`config.mk`:
```
export PLATFORM = ihp-sg13g2
export DESIGN_NAME = pipeline_hazard_ctrl
export DESIGN_NICKNAME = d
export VERILOG_FILES = /design/src/rtl/hazard_pkg.sv /design/src/rtl/hazard_perf_cnt.sv /design/src/rtl/pipeline_hazard_ctrl.sv
export SDC_FILE = /design/constraint.sdc
export NUM_CORES = 1
export LEC_CHECK = 0
export ABC_AREA = 1
export BUFFER_PORTS_ARGS = -buffer_cell sg13g2_buf_2
export CORE_AREA = 20 20 83 86
export CTS_CLUSTER_DIAMETER = 40
export DETAILED_ROUTE_END_ITERATION = 10
export DIE_AREA = 0 0 103 106
export PLACE_DENSITY = 0.45
export SLEW_MARGIN = 10
export SYNTH_ARGS = -nofsm -noshare
export SYNTH_HDL_FRONTEND = slang
export SYNTH_SLANG_ARGS = --single-unit
```
`constraint.sdc`:
```
create_clock -name clk -period 1.46 [get_ports clk]
set_input_delay 0.073 -clock clk [delete_from_list [all_inputs] [get_ports clk]]
set_output_delay 0.073 -clock clk [all_outputs]
set_load 0.02 [all_outputs]
```
`src/rtl/hazard_pkg.sv`:
```
// Shared definitions for the pipeline hazard controller: FSM encoding,
// the hard-wired zero register index and the default register-index width.
package hazard_pkg;

    localparam int HAZ_REG_W = 5;
    localparam int unsigned REG_ZERO = 0;

    typedef enum logic [0:0] {
        ST_RUN      = 1'b0,
        ST_MEM_WAIT = 1'b1
    } hz_state_e;

endpackage

```
`src/rtl/hazard_perf_cnt.sv`:
```
// Saturating event counter used for the hazard controller performance
// statistics; clears on rst and holds once it reaches all-ones.
module hazard_perf_cnt #(
    parameter int W = 16
) (
    input  logic         clk,
    input  logic         rst,
    input  logic         inc,
    output logic [W-1:0] count
);

    localparam logic [W-1:0] CNT_MAX = {W{1'b1}};

    // count one event per cycle, sticking at the maximum value
    always_ff @(posedge clk) begin
        if (rst) begin
            count <= {W{1'b0}};
        end else if (inc && (count != CNT_MAX)) begin
            count <= count + W'(1);
        end else begin
            count <= count;
        end
    end

endmodule

```
`src/rtl/pipeline_hazard_ctrl.sv`:
```
// Central 5-stage pipeline controller: load-use stall, taken-branch flush and
// frozen data-memory handshake with timeout. Optional counters: HAZ_PERF_CNT_EN.
module pipeline_hazard_ctrl
    import hazard_pkg::*;
#(
    parameter int REG_W       = HAZ_REG_W,
    parameter int MEM_TIMEOUT = 8
`ifdef HAZ_PERF_CNT_EN
    ,
    parameter int CNT_W       = 16
`endif
) (
    input  logic             clk,
    input  logic             rst,
    input  logic [REG_W-1:0] id_rs,
    input  logic [REG_W-1:0] id_rt,
    input  logic             idex_memr,
    input  logic [REG_W-1:0] idex_rt,
    input  logic             exmem_branch,
    input  logic             exmem_zflag,
    input  logic             exmem_memr,
    input  logic             exmem_memw,
    input  logic             mem_ack,
    output logic             pc_write,
    output logic             ifid_write,
    output logic             idex_write,
    output logic             exmem_write,
    output logic             idex_bubble,
    output logic             ifid_flush,
    output logic             idex_flush,
    output logic             exmem_flush,
    output logic             pc_src,
    output logic             mem_req,
    output logic             mem_err
`ifdef HAZ_PERF_CNT_EN
    ,
    output logic [CNT_W-1:0] perf_stall,
    output logic [CNT_W-1:0] perf_flush,
    output logic [CNT_W-1:0] perf_lduse
`endif
);

    localparam int WAIT_W = $clog2(MEM_TIMEOUT + 1);
    localparam logic [WAIT_W-1:0] WAIT_MAX = WAIT_W'(MEM_TIMEOUT);

    hz_state_e         state_r;
    hz_state_e         state_nxt_s;
    logic [WAIT_W-1:0] wait_cnt_r;
    logic [WAIT_W-1:0] wait_nxt_s;
    logic              mem_err_r;
    logic              set_err_s;

    logic memop_s;
    logic taken_s;
    logic lduse_s;
    logic freeze_s;
    logic flush_s;
    logic stall_s;
    logic mem_req_s;

    assign memop_s = exmem_memr | exmem_memw;
    assign taken_s = exmem_branch & exmem_zflag;
    assign lduse_s = idex_memr & (idex_rt != REG_W'(REG_ZERO)) &
                     ((idex_rt == id_rs) | (idex_rt == id_rt));

    // hazard arbitration: freeze beats branch flush beats load-use
    always_comb begin
        freeze_s    = 1'b0;
        flush_s     = 1'b0;
        stall_s     = 1'b0;
        mem_req_s   = 1'b0;
        set_err_s   = 1'b0;
        state_nxt_s = state_r;
        wait_nxt_s  = wait_cnt_r;
        if (rst) begin
            state_nxt_s = ST_RUN;
            wait_nxt_s  = {WAIT_W{1'b0}};
        end else begin
            case (state_r)
                ST_RUN: begin
                    mem_req_s = memop_s;
                    // an acknowledged access still masks a branch in the same cycle
                    if (memop_s && !mem_ack) begin
                        freeze_s    = 1'b1;
                        state_nxt_s = ST_MEM_WAIT;
                        wait_nxt_s  = WAIT_W'(1);
                    end else if (taken_s && !memop_s) begin
                        flush_s = 1'b1;
                    end else if (lduse_s) begin
                        stall_s = 1'b1;
                    end else begin
                        stall_s = 1'b0;
                    end
                end
                ST_MEM_WAIT: begin
                    mem_req_s = 1'b1;
                    if (mem_ack) begin
                        state_nxt_s = ST_RUN;
                        wait_nxt_s  = {WAIT_W{1'b0}};
                    end else if (wait_cnt_r == WAIT_MAX) begin
                        state_nxt_s = ST_RUN;
                        wait_nxt_s  = {WAIT_W{1'b0}};
                        set_err_s   = 1'b1;
                    end else begin
                        freeze_s   = 1'b1;
                        wait_nxt_s = wait_cnt_r + WAIT_W'(1);
                    end
                end
                default: begin
                    state_nxt_s = ST_RUN;
                    wait_nxt_s  = {WAIT_W{1'b0}};
                end
            endcase
        end
    end

    // FSM, wait counter and sticky timeout flag
    always_ff @(posedge clk) begin
        if (rst) begin
            state_r    <= ST_RUN;
            wait_cnt_r <= {WAIT_W{1'b0}};
            mem_err_r  <= 1'b0;
        end else begin
            state_r    <= state_nxt_s;
            wait_cnt_r <= wait_nxt_s;
            mem_err_r  <= mem_err_r | set_err_s;
        end
    end

    assign pc_write    = ~(freeze_s | stall_s);
    assign ifid_write  = ~(freeze_s | stall_s);
    assign idex_write  = ~freeze_s;
    assign exmem_write = ~freeze_s;
    assign idex_bubble = stall_s;
    assign ifid_flush  = flush_s;
    assign idex_flush  = flush_s;
    assign exmem_flush = flush_s;
    assign pc_src      = flush_s;
    assign mem_req     = mem_req_s;
    assign mem_err     = mem_err_r;

`ifdef HAZ_PERF_CNT_EN
    logic stall_evt_s;

    assign stall_evt_s = freeze_s | stall_s;

    hazard_perf_cnt #(.W(CNT_W)) u_cnt_stall (
        .clk   (clk),
        .rst   (rst),
        .inc   (stall_evt_s),
        .count (perf_stall)
    );

    hazard_perf_cnt #(.W(CNT_W)) u_cnt_flush (
        .clk   (clk),
        .rst   (rst),
        .inc   (flush_s),
        .count (perf_flush)
    );

    hazard_perf_cnt #(.W(CNT_W)) u_cnt_lduse (
        .clk   (clk),
        .rst   (rst),
        .inc   (stall_s),
        .count (perf_lduse)
    );
`endif

endmodule

```
==> impl_metrics.toml, run 1 <==
[cts]
cts.repair.resized = 0
cts.clk_slew.worst_paths_ns = 0.04
clock_latency_ns = 0.14
clock_path_buffers = 2
postCtsHoldBufs = 0
root_buffer = "buf_2"
cts.sinks = 6
tritoncts = "done"
cts_buffers = 3
cts_setup_buffers = 0
htree_levels = 1

[logic_synthesis]
yosys.area.top_type = "dfrbpq_1"
synth.distinct_cells = 21
yosys_warnings = 1
yosysTopAreaCellShare = 0.310
ys_top_cells_by_area = "dfrbpq_1 (31%), xnor2_1 (11%), nand2_1 (9.2%)"
yosysSeqAreaShare = 0.310
avgSynthCellArea_um2 = 12.5
syn_inst = 76
syn_area_um2 = 949
ys_ff_latch = 6

[timing]
tightest_slew_ns = 0.237
fmax_ghz = 0.932
fin_skew_ns = 0.000208
rsz0062_at_grt = "false"
max_slew_margin = 0.905
hold_viol = 0
fin_crit_sh = 0.735
drv_slew = 0
drv_fanout = 0
period_needed_ns = 1.07
setup-tns-final_ns = 0
worst_slack_ns = 0.388
setup_violations = 0

[routing]
ant_nets = 0
post_drt_wl_per_cell_um = 21.0
drt-total-wl_mm = 2.36
dr_total_vias = 504
routed_via_density = 4.50
drt-initial-drc-count = 12
dr.pass1.iters = 3
drc = 0

[worst_setup_path]
cp_max_fo = 5
slowest_delay_ns = 0.22
crit_required_ns = 1.39
crit_family = "compound AO/OA/AOI/OAI gates"
r2r-start = "state_r"
crit_chain = "nor2_2 > nand2_2 > o21ai_1 > a21oi_2 > a21oi_2 > buf_2"
cp.arrival_ns = 1.00
cpMaxStageDelayCell = "dfrbpq_1"
cp-start-kind = "flip-flop"
critPathKind = "flip-flop to output pin"
path_buf_inv = 1
worst_setup_path_end_kind = "output pin"
critPathLaunch = "wait_cnt_r[0]"
cp_common_cell = "a21oi_2"

[global_routing]
antenna_found_initial = 0
grt_pass1_wl_mm = 3.59
grt_usage = 0.0316
grt_pass1_vias = 563
grt-ovfl-total = 0
grt_start_max_net_pins = 9

[worst_hold_path]
min_from = "rst"
hold_class = "input port to flip-flop"

[power_and_ir_drop]
p_per_area_nw_per_um2 = 309
p_comb_frac = 0.216
p_sw_w = 0.0000849
p_sw_frac = 0.216
pwr-share-seq = 0.589
p_leak_nw = 159
p_int_w = 0.000309
ir_drop_v = 0.00280
p_clk_frac = 0.194
power_w = 0.000394

[cells_and_area]
antenna_cells = 0
fin_cells = 112
area_growth_pct = 34.4
seq_area_um2 = 294
layout-drive-gt1-share = 0.411
nets = 137
multi_input_area_um2 = 572
utilization = 0.338
fillers = 264

[placed_design]
dp_slack_ns = 0.548
placed_cells = 109
hpwlAfterDp_mm = 2.09
portBuffers = 33
gp_congestion = 0.567

[floorplan]
start_util = 0.251
fp.dieW_um = 103
die_area_um2 = 10900
fp.dieH_um = 106
taps = 0
rows = 16
io-pin-count = 34
coreArea_um2 = 3770

[flow_run]
maxCapViolations = 0

[run_status]
status = "completed"
-- worst paths after layout --
kind              endpoint  slack (ns)  depth (start not counted)
min reg2reg        mem_err        0.29                          2
min          wait_cnt_r[3]        0.12                          2
max               pc_write        0.39                          6
max reg2reg  wait_cnt_r[0]        0.61                          5
-- cells in the mapped netlist --
cell type,instances
a21oi_1,4
a21oi_2,2
a22oi_1,2
and2_1,1
buf_1,5
dfrbpq_1,6
inv_1,6
inv_2,1
nand2_1,12
nand2_2,1
nand2b_1,1
nand3_1,2
nor2_1,9
nor2_2,5
nor2b_1,1
nor3_1,2
nor3_2,1
o21ai_1,3
tiehi,1
xnor2_1,7
xor2_1,4
-- layer usage --
layer   wire length (um)  global-route usage  part of all wire  up-vias
Metal2              1240              0.0763              0.53      199
Metal1                 -                   -                 -      305
Metal4                 0                   0                 0        0
Metal3              1110              0.0533              0.47        0
Metal5                 0                   0                 0        -
-- per-stage QoR --
step	hold WS [ns]	cell area (um2)
2_1_floorplan	0.126	985
3_3_place_gp	0.273	1250
3_5_place_dp	0.277	1250
4_1_cts	0.120	1280
5_1_grt	0.124	1280
6_report	0.120	1280
-- power groups by stage --
stage          combinational [W]  clock [W]  sequential, W
2_1_floorplan          0.0000472          0       0.000234
3_3_place_gp           0.0000868          0       0.000235
3_5_place_dp           0.0000864          0       0.000235
4_1_cts                0.0000866  0.0000805       0.000232
5_1_grt                0.0000958  0.0000875       0.000232
6_report               0.0000852  0.0000765       0.000232
-- logic make-up after synthesis --
| family | synth area share |
|---|---|
| AND/OR/NAND/NOR | 0.314 |
| buffers and inverters | 0.0803 |
| AO/OA/AOI/OAI | 0.120 |
| XOR/XNOR | 0.168 |
| flip-flops | 0.310 |
| other | 0.00765 |
-- sequential cells by signal (all words and copies together), names as in the netlist --
signal and flops:
wait_cnt_r 4, state_r 1, mem_err 1
-- cell type report --
type                            instances  area share
Timing Repair Buffer                   33       0.235
Clock buffer                            3      0.0213
Sequential cell                         6       0.230
Tie cell                                6      0.0341
Inverter                                7      0.0313
Multi-Input combinational cell         57       0.448
-- cell usage in the layout (no fill, tap or decap), drive strengths merged, types with 2 or more instances in the layout --
cell	count
nand3	2
a22oi	2
nor2	14
nand2	13
buf	36
o21ai	3
tiehi	6
nor3	3
dfrbpq	6
a21oi	6
xnor2	7
inv	7
xor2	4
Note: power is estimated with default switching activity, not from simulation.
==> run 2: changes to the inputs <==
- PLACE_DENSITY: 0.45 -> 0.47
- clock period: 1.46 -> 0.9 ns (I/O delays scaled with it)
==> impl_metrics.toml, run 2 (synthesis results as in run 1) <==
[routing]
drc = 0
post_drt_wl_per_cell_um = 20.9
dr.pass1.iters = 4
routed_via_density = 4.60
drt-total-wl_mm = 2.58
dr_total_vias = 566
ant_nets = 0
drt-initial-drc-count = 23

[placed_design]
hpwlAfterDp_mm = 2.15
dp_slack_ns = 0.0591
gp_congestion = 0.554
placed_cells = 113
dpl_cell_area_um2 = 1280
portBuffers = 33

[worst_setup_path]
crit_required_ns = 0.85
crit_family = "compound AO/OA/AOI/OAI gates"
cp_common_cell = "a21oi_2"
critPathKind = "flip-flop to output pin"
rrSetupSlack_ns = 0.05
crit_chain = "nor2_2 > nand2_2 > o21ai_1 > a21oi_2 > a21oi_2 > buf_2"
cp_max_fo = 3
path_buf_inv = 1
worstRegToRegCells = 6
worst_setup_path_end_kind = "output pin"
cp-start-kind = "flip-flop"
cp.arrival_ns = 0.94
critPathLaunch = "wait_cnt_r[1]"
r2r-start = "state_r"
cpMaxStageDelayCell = "dfrbpq_2"
reg2reg_to = "wait_cnt_r[0]"
slowest_delay_ns = 0.19

[worst_hold_path]
hold-path-endpoint = "wait_cnt_r[3]"
hold_class = "input port to flip-flop"
whs_path_depth = 2
min_from = "rst"

[timing]
worst_slack_ns = -0.0829
drv_fanout = 0
rsz0062_at_grt = "true"
hold_viol = 0
fin_skew_ns = 0.000921
drv_slew = 0
fmax_ghz = 1.02
fin_crit_sh = 1.09
tightest_slew_ns = 0.137
setup_violations = 4
max_slew_margin = 0.946
period_needed_ns = 0.983

[floorplan]
die_area_um2 = 10900
fp.dieH_um = 106
coreArea_um2 = 3770
taps = 0
rows = 16
fp.dieW_um = 103
start_util = 0.251
io-pin-count = 34

[global_routing]
grt_usage = 0.0349
grt_pass1_vias = 641
grt-ovfl-total = 0
grt_pass1_wl_mm = 4.05
antenna_found_initial = 0
grt_start_max_net_pins = 9

[cts]
cts_buffers = 3
postCtsHoldBufs = 0
clock_latency_ns = 0.14
htree_levels = 1
cts.sinks = 6
root_buffer = "buf_2"
tritoncts = "done"
cts.clk_slew.worst_paths_ns = 0.04
clock_path_buffers = 2

[run_status]
violations = "negative setup slack"
status = "complete, but fails checks"

[flow_run]
maxCapViolations = 0

[cells_and_area]
final_common_cell = "buf_2"
area_growth_pct = 47.6
antenna_cells = 0
layout-drive-gt1-share = 0.415
layout_common_cells = "buf_2 (34), nand2_1 (12), buf_1 (11)"
largest_register_ffs = 4
stdcell_area_um2 = 1400
largest-register = "wait_cnt_r"
nets = 148
fin_cells = 123

[power_and_ir_drop]
p_per_area_nw_per_um2 = 472
power_w = 0.000662
ir_drop_v = 0.00312
p_leak_nw = 148
[run 2: worst max path at each step]
stage,cells after the start,endpoint
final,6,pc_write
after CTS,6,pc_write
after detailed placement,6,pc_write
after global placement,6,ifid_write
after global routing,6,pc_write
after floorplan,6,pc_write
[run 2: through the flow]
stage,setup TNS [ns],hold slack [ns],util
after floorplan,0,0.0977,-
after global placement,0,0.246,0.338
after detailed placement,0,0.242,0.338
after CTS,-0.0836,0.0871,0.358
after global routing,-0.588,0.0920,0.371
final,-0.175,0.101,0.371
[run 2: final cells by class]
cell class,count,area (um2)
repair buffers,44,408
clock buffers,3,27.2
flip-flops and latches,6,298
fillers,288,2370
inverters,7,41.7
tie cells,6,43.5
multi-input cells,57,582
[run 2: where the power goes]
| part | internal (W) | switching, W |
|---|---|---|
| Sequential | 0.000371 | 0.00000391 |
| Clock | 0.0000654 | 0.0000582 |
| Combinational | 0.0000795 | 0.0000833 |
[run 2: routing by layer]
metal,part of all wire,vias to the layer above,GRT usage,routed length [um]
Metal4,0.0097,0,0,25
Metal2,0.64,236,0.100,1640
Metal5,0,-,0,0
Metal3,0.35,2,0.0474,914
Metal1,-,328,-,-
[run 2: repair_timing]
action | 4_1_cts | 5_1_grt
endpoints found under the setup margin | 4 | 10
pin swaps | 1 | 6
setup buffers | 4 | 3
gates resized for setup | 2 | 5
==> run 3: changes to the inputs <==
- SKIP_CTS_REPAIR_TIMING: unset -> 1
==> impl_metrics.toml, run 3 (synthesis results as in run 1) <==
[floorplan]
start_util = 0.251
die_area_um2 = 10900
fp.dieW_um = 103
taps = 0
fp.dieH_um = 106
io-pin-count = 34
rows = 16
coreArea_um2 = 3770

[cts]
cts.sinks = 6
tritoncts = "done"
root_buffer = "buf_2"
clock_latency_ns = 0.14
cts.clk_slew.worst_paths_ns = 0.04
clock_path_buffers = 2
htree_levels = 1
cts_buffers = 3

[timing]
drv_slew = 0
fmax_ghz = 1.04
period_needed_ns = 0.960
setup_violations = 2
worst_slack_ns = -0.0597
rsz0062_at_grt = "true"
drv_fanout = 0
fin_crit_sh = 1.07
hold_ws_ns = 0.0971
tightest_slew_ns = 0.136
hold_viol = 0
fin_skew_ns = 0.00345
max_slew_margin = 0.946

[worst_setup_path]
crit_required_ns = 0.85
cp_max_fo = 3
worst_setup_path_end_kind = "output pin"
cp.arrival_ns = 0.91
critPathKind = "flip-flop to output pin"
cp-start-kind = "flip-flop"

[routing]
post_drt_wl_per_cell_um = 20.1
drt-initial-drc-count = 19
drt-metal2-wl_mm = 1.56
ant_nets = 0
dr.pass1.iters = 4
dr_total_vias = 559
dr_wl_metal3_um = 902
metal4_length_um = 12
drt-total-wl_mm = 2.48
routed_via_density = 4.54
drc = 0

[cells_and_area]
area_growth_pct = 49.1
antenna_cells = 0
nets = 148
fillers = 280
layout_common_cells = "buf_2 (33), nand2_1 (12), buf_1 (11)"
largest_register_ffs = 4
largest-register = "wait_cnt_r"
final_common_cell = "buf_2"
layout-drive-gt1-share = 0.415

[power_and_ir_drop]
ir_drop_v = 0.00338
p_comb_frac = 0.253
p_leak_nw = 149
p_per_area_nw_per_um2 = 470
p_clk_frac = 0.183
p_sw_frac = 0.215
power_w = 0.000664
pwr-share-seq = 0.564
p_int_w = 0.000522
p_sw_w = 0.000143

[run_status]
status = "complete, but fails checks"
violations = "negative setup slack"

[global_routing]
grt_pass1_vias = 625
grt_start_max_net_pins = 9
grt-ovfl-total = 0
antenna_found_initial = 0
grt_pass1_wl_mm = 3.80
grt_usage = 0.0328

[placed_design]
gp_congestion = 0.554
hpwlAfterDp_mm = 2.15
portBuffers = 33

[flow_run]
maxCapViolations = 0

[worst_hold_path]
hold_class = "input port to flip-flop"
[run 3: cell types whose count changed in the layout (fill, tap and decap cells not counted)]
cell / before / now
buf_8: 2 / 3
buf_2: 34 / 33
[run 3: through the flow]
stage	setup TNS [ns]	util	instances	instance area, um2	worst slack [ns]
finish	-0.119	0.375	123	1420	-0.0597
global route	-0.587	0.375	123	1420	-0.155
CTS	-0.362	0.346	116	1300	-0.104
floorplan	0	-	81	985	0.0387
detailed placement	0	0.338	113	1280	0.0591
global placement	0	0.338	113	1280	0.0866
[run 3: worst max-delay path, cell delays in order, from the launching register on]
cell and delay (ns):
dfrbpq_1 0.18, nor2_2 0.07, nand2_2 0.05, o21ai_1 0.14
a21oi_2 0.11, a21oi_2 0.11, buf_8 0.11
[run 3: power groups by stage]
stage               registers (W)  logic (W)  clock network (W)
floorplan                0.000379  0.0000765                  0
global placement         0.000378   0.000148                  0
detailed placement       0.000377   0.000149                  0
CTS                      0.000373   0.000149           0.000128
global route             0.000374   0.000187           0.000141
finish                   0.000375   0.000168           0.000121
[run 3: layout make-up]
class	instances	area, um2	share of cell area
Sequential cell	6	298	0.210
Timing Repair Buffer	44	423	0.299
Inverter	7	41.7	0.0295
Clock buffer	3	27.2	0.0192
Tie cell	6	43.5	0.0308
Multi-Input combinational cell	57	582	0.412
[run 3: per-layer routing]
layer,GRT usage,part of all wire,vias to the layer above
Metal1,-,-,327
Metal2,0.0906,0.63,228
Metal3,0.0471,0.36,4
Metal4,0,0.0048,0
Metal5,0,0,-
[run 3: final timing paths]
check	to	slack (ns)	cells after the start	start
min reg2reg	mem_err	0.28	2	mem_err
max	ifid_write	-0.06	6	wait_cnt_r[0]
min	wait_cnt_r[3]	0.1	2	rst
max reg2reg	wait_cnt_r[0]	0.06	6	state_r
